**config.mk**
```make
export PLATFORM = ihp-sg13g2
export DESIGN_NAME = mem_arbiter
export DESIGN_NICKNAME = d
export VERILOG_FILES = /design/src/rtl/mem_arbiter_pkg.sv /design/src/rtl/mem_arb_pick.sv /design/src/rtl/mem_arbiter.sv
export SDC_FILE = /design/constraint.sdc
export NUM_CORES = 1
export LEC_CHECK = 0
export ABC_CLOCK_PERIOD_IN_PS = 2600
export BUFFER_PORTS_ARGS = -buffer_cell sg13g2_buf_2
export CORE_MARGIN = 20
export CORE_UTILIZATION = 40
export CTS_CLUSTER_SIZE = 6
export DETAILED_ROUTE_END_ITERATION = 10
export GPL_TIMING_DRIVEN = 0
export PLACE_DENSITY = 0.63
export SETUP_SLACK_MARGIN = 0.15
export SYNTH_ARGS = -nofsm -noshare
export SYNTH_HDL_FRONTEND = slang
export SYNTH_SLANG_ARGS = --single-unit
```
**constraint.sdc**
```tcl
create_clock -name clk_in -period 2.6 [get_ports clk_in]
set_input_delay 0.13 -clock clk_in [delete_from_list [all_inputs] [get_ports clk_in]]
set_output_delay 0.13 -clock clk_in [all_outputs]
set_load 0.01 [all_outputs]
```
**src/rtl/mem_arbiter_pkg.sv**
```systemverilog
`default_nettype none
// mem_arbiter_pkg: size encodings, FSM states and address/size helpers shared by mem_arbiter. Rev 1.0
package mem_arbiter_pkg;

   localparam logic [1:0] SIZE_BYTE   = 2'd0;
   localparam logic [1:0] SIZE_HALF   = 2'd1;
   localparam logic [1:0] SIZE_WORD   = 2'd2;
   localparam logic [2:0] FETCH_BYTES = 3'd4;

   typedef enum logic [1:0] {
      ST_IDLE    = 2'd0,
      ST_READ    = 2'd1,
      ST_WRITE   = 2'd2,
      ST_IO_WAIT = 2'd3
   } arb_state_t;

   // UART/IO space is any address whose bits [17:16] are both set
   function automatic logic is_io_addr(input logic [31:0] addr);
      return (addr & 32'h0003_0000) == 32'h0003_0000;
   endfunction

   function automatic logic [2:0] size_bytes(input logic [1:0] size);
      case (size)
         SIZE_BYTE: return 3'd1;
         SIZE_HALF: return 3'd2;
         SIZE_WORD: return 3'd4;
         default:   return 3'd4;
      endcase
   endfunction

   function automatic logic [31:0] extend_load(input logic [31:0] raw, input logic [1:0] size,
                                               input logic sgn);
      case (size)
         SIZE_BYTE: return {{24{sgn & raw[7]}}, raw[7:0]};
         SIZE_HALF: return {{16{sgn & raw[15]}}, raw[15:0]};
         default:   return raw;
      endcase
   endfunction

endpackage
`default_nettype wire

```
**src/rtl/mem_arb_pick.sv**
```systemverilog
`default_nettype none
// mem_arb_pick: combinational grant selector; fixed load/store priority, or round-robin when
// MEM_ARB_ROUND_ROBIN_EN is defined. Rev 1.0
module mem_arb_pick (
   input  logic if_req,
   input  logic ls_req,
`ifdef MEM_ARB_ROUND_ROBIN_EN
   input  logic last_ls,
`endif
   output logic grant_if,
   output logic grant_ls
);

   always_comb begin
      grant_if = 1'b0;
      grant_ls = 1'b0;
      if (if_req && ls_req) begin
`ifdef MEM_ARB_ROUND_ROBIN_EN
         if (last_ls) grant_if = 1'b1;
         else         grant_ls = 1'b1;
`else
         grant_ls = 1'b1;
`endif
      end else begin
         grant_if = if_req;
         grant_ls = ls_req;
      end
   end

endmodule
`default_nettype wire

```
**src/rtl/mem_arbiter.sv**
```systemverilog
`default_nettype none
// mem_arbiter: arbitrates fetch and load/store onto a byte-wide RAM/IO bus.
// Optional MEM_ARB_ROUND_ROBIN_EN selects round-robin grants. Rev 1.0
module mem_arbiter
   import mem_arbiter_pkg::*;
(
   input  logic        clk_in,
   input  logic        rst_n_in,
   input  logic        rdy_in,
   input  logic        clear,
   input  logic        if_req,
   input  logic [31:0] if_addr,
   output logic        if_done,
   output logic [31:0] if_data,
   input  logic        ls_req,
   input  logic        ls_we,
   input  logic [1:0]  ls_size,
   input  logic        ls_signed,
   input  logic [31:0] ls_addr,
   input  logic [31:0] ls_wdata,
   output logic        ls_done,
   output logic [31:0] ls_rdata,
   input  logic [7:0]  mem_din,
   output logic [7:0]  mem_dout,
   output logic [31:0] mem_a,
   output logic        mem_wr,
   input  logic        io_buffer_full
);

   arb_state_t  state, state_nxt;
   logic [2:0]  cnt, nbytes;
   logic [31:0] addr_q, wdata_q, asm_q, asm_nxt;
   logic [1:0]  size_q, rd_idx;
   logic        signed_q, sel_ls;
   logic        stalled;
   logic [7:0]  din_hold, byte_in;
   logic        grant_if, grant_ls, grant_en;
`ifdef MEM_ARB_ROUND_ROBIN_EN
   logic        last_ls;
`endif

   mem_arb_pick u_pick (
      .if_req   (if_req),
      .ls_req   (ls_req),
`ifdef MEM_ARB_ROUND_ROBIN_EN
      .last_ls  (last_ls),
`endif
      .grant_if (grant_if),
      .grant_ls (grant_ls)
   );

   always_comb begin
      state_nxt = state;
      grant_en  = 1'b0;
      mem_a     = '0;
      mem_dout  = '0;
      mem_wr    = 1'b0;
      // The RAM keeps running while rdy_in is low, so the byte due at the first stalled
      // edge is parked in din_hold and consumed on resume.
      byte_in   = stalled ? din_hold : mem_din;
      rd_idx    = cnt[1:0] - 2'd1;
      asm_nxt   = asm_q;
      asm_nxt[{rd_idx, 3'b000} +: 8] = byte_in;
      case (state)
         ST_IDLE: begin
            // No grant while a done pulse is out: the finishing requester still holds req.
            if (!clear && !if_done && !ls_done && (grant_if || grant_ls)) begin
               grant_en = 1'b1;
               if (grant_ls && ls_we)
                  state_nxt = (is_io_addr(ls_addr) && io_buffer_full) ? ST_IO_WAIT : ST_WRITE;
               else
                  state_nxt = ST_READ;
            end
         end
         ST_READ: begin
            if (cnt < nbytes) mem_a = addr_q + {29'd0, cnt};
            if (clear || cnt == nbytes) state_nxt = ST_IDLE;
         end
         ST_WRITE: begin
            mem_a    = addr_q + {29'd0, cnt};
            mem_dout = wdata_q[{cnt[1:0], 3'b000} +: 8];
            mem_wr   = rdy_in;
            if (cnt == nbytes - 3'd1) state_nxt = ST_IDLE;
         end
         ST_IO_WAIT: begin
            if (!io_buffer_full) state_nxt = ST_WRITE;
         end
         default: state_nxt = ST_IDLE;
      endcase
   end

   always_ff @(posedge clk_in or negedge rst_n_in) begin
      if (!rst_n_in) begin
         state    <= ST_IDLE;
         cnt      <= '0;
         nbytes   <= '0;
         addr_q   <= '0;
         wdata_q  <= '0;
         size_q   <= SIZE_BYTE;
         signed_q <= 1'b0;
         sel_ls   <= 1'b0;
         asm_q    <= '0;
         stalled  <= 1'b0;
         din_hold <= '0;
         if_done  <= 1'b0;
         ls_done  <= 1'b0;
         if_data  <= '0;
         ls_rdata <= '0;
`ifdef MEM_ARB_ROUND_ROBIN_EN
         last_ls  <= 1'b0;
`endif
      end else if (rdy_in) begin
         state   <= state_nxt;
         stalled <= 1'b0;
         if_done <= 1'b0;
         ls_done <= 1'b0;
         case (state)
            ST_IDLE: begin
               if (grant_en) begin
                  sel_ls   <= grant_ls;
                  addr_q   <= grant_ls ? ls_addr : if_addr;
                  wdata_q  <= ls_wdata;
                  size_q   <= grant_ls ? ls_size : SIZE_WORD;
                  signed_q <= grant_ls & ls_signed;
                  nbytes   <= grant_ls ? size_bytes(ls_size) : FETCH_BYTES;
                  cnt      <= '0;
                  asm_q    <= '0;
`ifdef MEM_ARB_ROUND_ROBIN_EN
                  last_ls  <= grant_ls;
`endif
               end
            end
            ST_READ: begin
               if (!clear) begin
                  cnt <= cnt + 3'd1;
                  if (cnt != 3'd0) asm_q <= asm_nxt;
                  if (cnt == nbytes) begin
                     if (sel_ls) begin
                        ls_done  <= 1'b1;
                        ls_rdata <= extend_load(asm_nxt, size_q, signed_q);
                     end else begin
                        if_done  <= 1'b1;
                        if_data  <= asm_nxt;
                     end
                  end
               end
            end
            ST_WRITE: begin
               cnt <= cnt + 3'd1;
               if (cnt == nbytes - 3'd1) ls_done <= 1'b1;
            end
            default: cnt <= '0;
         endcase
      end else if (!stalled) begin
         stalled  <= 1'b1;
         din_hold <= mem_din;
      end
   end

endmodule
`default_nettype wire
```
==> results.py <==
metrics = {
    "run_status": {
        "status": "finished with violations",
        "failed_checks": "fanout limit",
    },
    "logic_synthesis": {
        "ys_dominant_reg_cell": "dfrbpq_1",
        "synth_area_sq_um": 17400,
        "synthesis.yosys.warnings": 1,
        "syn_nets": 1102,
        "ys_ff_latch": 182,
        "post_synth.cell_area_avg_sq_um": 17.6,
        "synth_seq_area_share_pct": 51.3,
        "synth.distinct_cells": 35,
        "postSynthCellCount": 987,
    },
    "placed_design": {
        "gp_routability_congestion": 0.535,
        "post-place-ws_ps": 706,
        "place.detailed.hpwl_um": 34600,
        "port-buffer-count": 218,
    },
    "cts": {
        "numClockSinks": 182,
        "insertion_delay_ps": 380,
        "clkSlewWorstSetupHoldPaths_ps": 30,
        "post_cts.repair.setup_buffers": 0,
        "cts_tree": "done",
        "numCtsBuffers": 49,
        "max-clock-path-buffers": 3,
        "cts_htree_levels": 5,
        "root_buffer": "buf_8",
    },
    "grt": {
        "globalRoute.totalOverflow": 0,
        "vias_in_the_first_global_route": 8894,
        "grt_util_all_layers_pct": 9.34,
        "grt_start_max_net_pins": 17,
        "grt_antenna_before_repair": 0,
        "grt_pass1_wl_um": 65800,
    },
    "critical_path": {
        "critPathMaxFanout": 8,
        "crit_slowest_cell": "nor2b_1",
        "endpoint_of_the_worst_slack_reg_to_reg_timing_path": "ls_rdata[24]$_DFFE_PN0P_",
        "worstSetupPathType": "flip-flop to output pin",
        "critPathBufInv": 5,
        "cp.arrival_ps": 2050,
        "worst_path_largest_cell_delay_ps": 260,
        "critical-path-top-delay-family": "buffers and inverters",
        "crit_path_end_kind": "output pin",
        "start_kind": "flip-flop",
        "worst-endpoint-required_ps": 2470,
        "worst_reg2reg_path_startpoint": "cnt[0]$_DFFE_PN0P_",
        "regToRegSetupSlack_ps": 700,
        "timing.critical_path.cells": "buf_4, buf_1, nor2b_1, a21oi_1, or2_1, a21oi_2, buf_2, buf_1, a21oi_1, buf_2",
        "ff2ff_path_depth": 13,
    },
    "final_layout": {
        "fin_util_pct": 53.3,
        "share_of_layout_cells_above_drive_strength_1_pct": 23.3,
        "antenna_diode_count": 0,
        "area_growth_pct": 30.1,
        "num-nets-final": 1525,
    },
    "worst_hold_path": {
        "min-delay-start": "io_buffer_full",
        "holdPathStages": 3,
        "whs_endpoint": "state[0]$_DFFE_PN0P_",
        "timing.hold.worst.class": "input port to flip-flop",
    },
    "pwr": {
        "vdd_ir_drop_max_uv": 12400,
        "power_density_normalized_to_cell_area_nw_per_um2": 519,
        "leakagePower_nw": 1400,
    },
    "timing": {
        "setup_slack_of_the_critical_path_after_layout_ps": 416,
        "min_period_ps": 2180,
        "slew_headroom_pct": 83.7,
        "final_hold_viol_count": 0,
        "least_margin_pin_slew_ps": 408,
        "min_period_over_period_pct": 84.0,
        "holdWs_ps": 16.4,
        "number_of_max_fanout_violations_in_the_final_report": 1,
        "finalMaxSlewViolations": 0,
        "max_freq_mhz": 458,
        "setup_violations": 0,
        "worst_clock_skew_ps": 16.7,
        "rsz0062_at_grt": "no",
    },
    "floorplanning": {
        "die_h_um": 248,
        "die-width_um": 248,
        "die_area_sq_um": 61700,
        "placementRows": 54,
        "floorplan.initialDensity_pct": 40.9,
        "core-area_sq_um": 42400,
        "tapcell.inserted": 0,
        "io-pin-count": 222,
    },
    "route": {
        "overall_via_count_from_detail_route": 8529,
        "sum_of_metal3_wire_segment_lengths_after_detailed_routing_um": 20500,
        "metal4RoutedLength_um": 1170,
        "drt-initial-drc-count": 368,
        "dr.pass1.iters": 5,
        "ant_nets": 0,
        "detail_route.wl_per_cell_um": 31.4,
        "drt-total-wl_um": 44600,
        "drt-metal2-wl_um": 22800,
        "drcViolationCount": 0,
        "routed_via_density": 6.01,
    },
    "flow_run": {
        "max_cap_viol_count": 0,
    },
}
## cell type report
| type | instances | area, sq um |
|---|---|---|
| fill | 2370 | 19800 |
| sequential | 182 | 8920 |
| clock buffer | 49 | 1500 |
| buffer | 91 | 922 |
| clock inverter | 10 | 54.4 |
| inverter | 50 | 272 |
| multi-input combinational | 664 | 7260 |
| timing repair buffer | 372 | 3670 |
## worst max-delay path by stage
stage                                 startpoint                        to  slack (ps)  depth (start not counted)
after global placement                  rst_n_in  ls_rdata[29]$_DFFE_PN0P_        -130                          1
final                         cnt[1]$_DFFE_PN0P_                 mem_a[25]         420                         10
after global routing          cnt[1]$_DFFE_PN0P_                 mem_a[25]         230                         10
after CTS                     cnt[1]$_DFFE_PN0P_                 mem_a[25]         390                         10
after floorplan           addr_q[11]$_DFFE_PN0P_                 mem_a[24]        1360                          8
after detailed placement      cnt[0]$_DFFE_PN0P_  ls_rdata[23]$_DFFE_PN0P_         710                         13
## kinds of logic after synthesis
logic type | count (synthesis) | synth area share (%)
simple gates | 309 | 15.8
compound gates | 225 | 12.1
xor+xnor | 31 | 2.59
buf+inv | 141 | 6.87
flops | 182 | 51.3
mux | 99 | 11.3
## power breakdown
group	switching [mW]	internal (mW)
sequential	0.369	5.14
combinational	1.86	1.58
clock	0.944	1.84
total	3.17	8.56
## cells in the mapped netlist (18+ instances only)
cell,count,area share [%]
and2_1,44,2.3
nor2_1,59,2.5
inv_1,50,1.6
nand3_1,20,1.0
o21ai_1,108,5.6
mux2_1,91,9.5
a21oi_1,92,4.8
dfrbpq_1,182,51
buf_1,34,1.4
nor2b_1,18,0.94
xnor2_1,24,2.0
nand2b_1,39,2.0
nand2_1,65,2.7
buf_2,38,2.0
## sequential cells by signal, summed over array words and instances, names as in the netlist
register,flops
sel_ls,1
size_q,1
din_hold,8
stalled,1
wdata_q,32
cnt,3
signed_q,1
if_done,1
state,2
asm_q,32
nbytes,3
if_data,32
ls_done,1
addr_q,32
ls_rdata,32
## what timing repair did
action / 4_1_cts / 5_1_grt
hold buffers: 63 / 0
gates resized for setup: 0 / 0
hold endpoints to repair: 62 / 0
## metrics by stage
| stage | setup TNS, ps | std cells | area (sq um) | total power [mW] |
|---|---|---|---|---|
| after floorplan | 0 | 987 | 17400 | 7.51 |
| after global placement | -10440 | 1205 | 19300 | 8.77 |
| after detailed placement | 0 | 1296 | 20000 | 8.93 |
| after CTS | 0 | 1418 | 22600 | 11.8 |
| after global routing | 0 | 1418 | 22600 | 12.3 |
| final | 0 | 1418 | 22600 | 11.7 |
## cell usage in the layout, fill, tap and decap left out, types with 9 or more instances in the layout
cell | netlist | routed
a21oi_1 | 92 | 92
a22oi_1 | 17 | 17
and2_1 | 44 | 44
buf_1 | 34 | 125
buf_16 | 0 | 16
buf_2 | 38 | 256
buf_4 | 13 | 13
buf_8 | 6 | 39
dfrbpq_1 | 182 | 182
dlygate4sd3_1 | 0 | 63
inv_1 | 50 | 60
mux2_1 | 91 | 91
nand2_1 | 65 | 65
nand2b_1 | 39 | 39
nand3_1 | 20 | 20
nor2_1 | 59 | 59
nor2b_1 | 18 | 18
nor4_1 | 16 | 16
o21ai_1 | 108 | 108
or2_1 | 9 | 9
xnor2_1 | 24 | 24
## routing by layer
metal	part of all wire, %	GRT usage (%)	vias to the layer above
Metal5	0.065	0	-
Metal4	2.6	0.163	4
Metal3	46	15.6	189
Metal2	51	22.4	3967
Metal1	-	-	4369
## worst min-delay path, delay by kind of cell
kind,cells,cell delay (ps)
compound gates,2,140
buf+inv,1,80
Note: power is estimated with default switching activity, not from simulation.
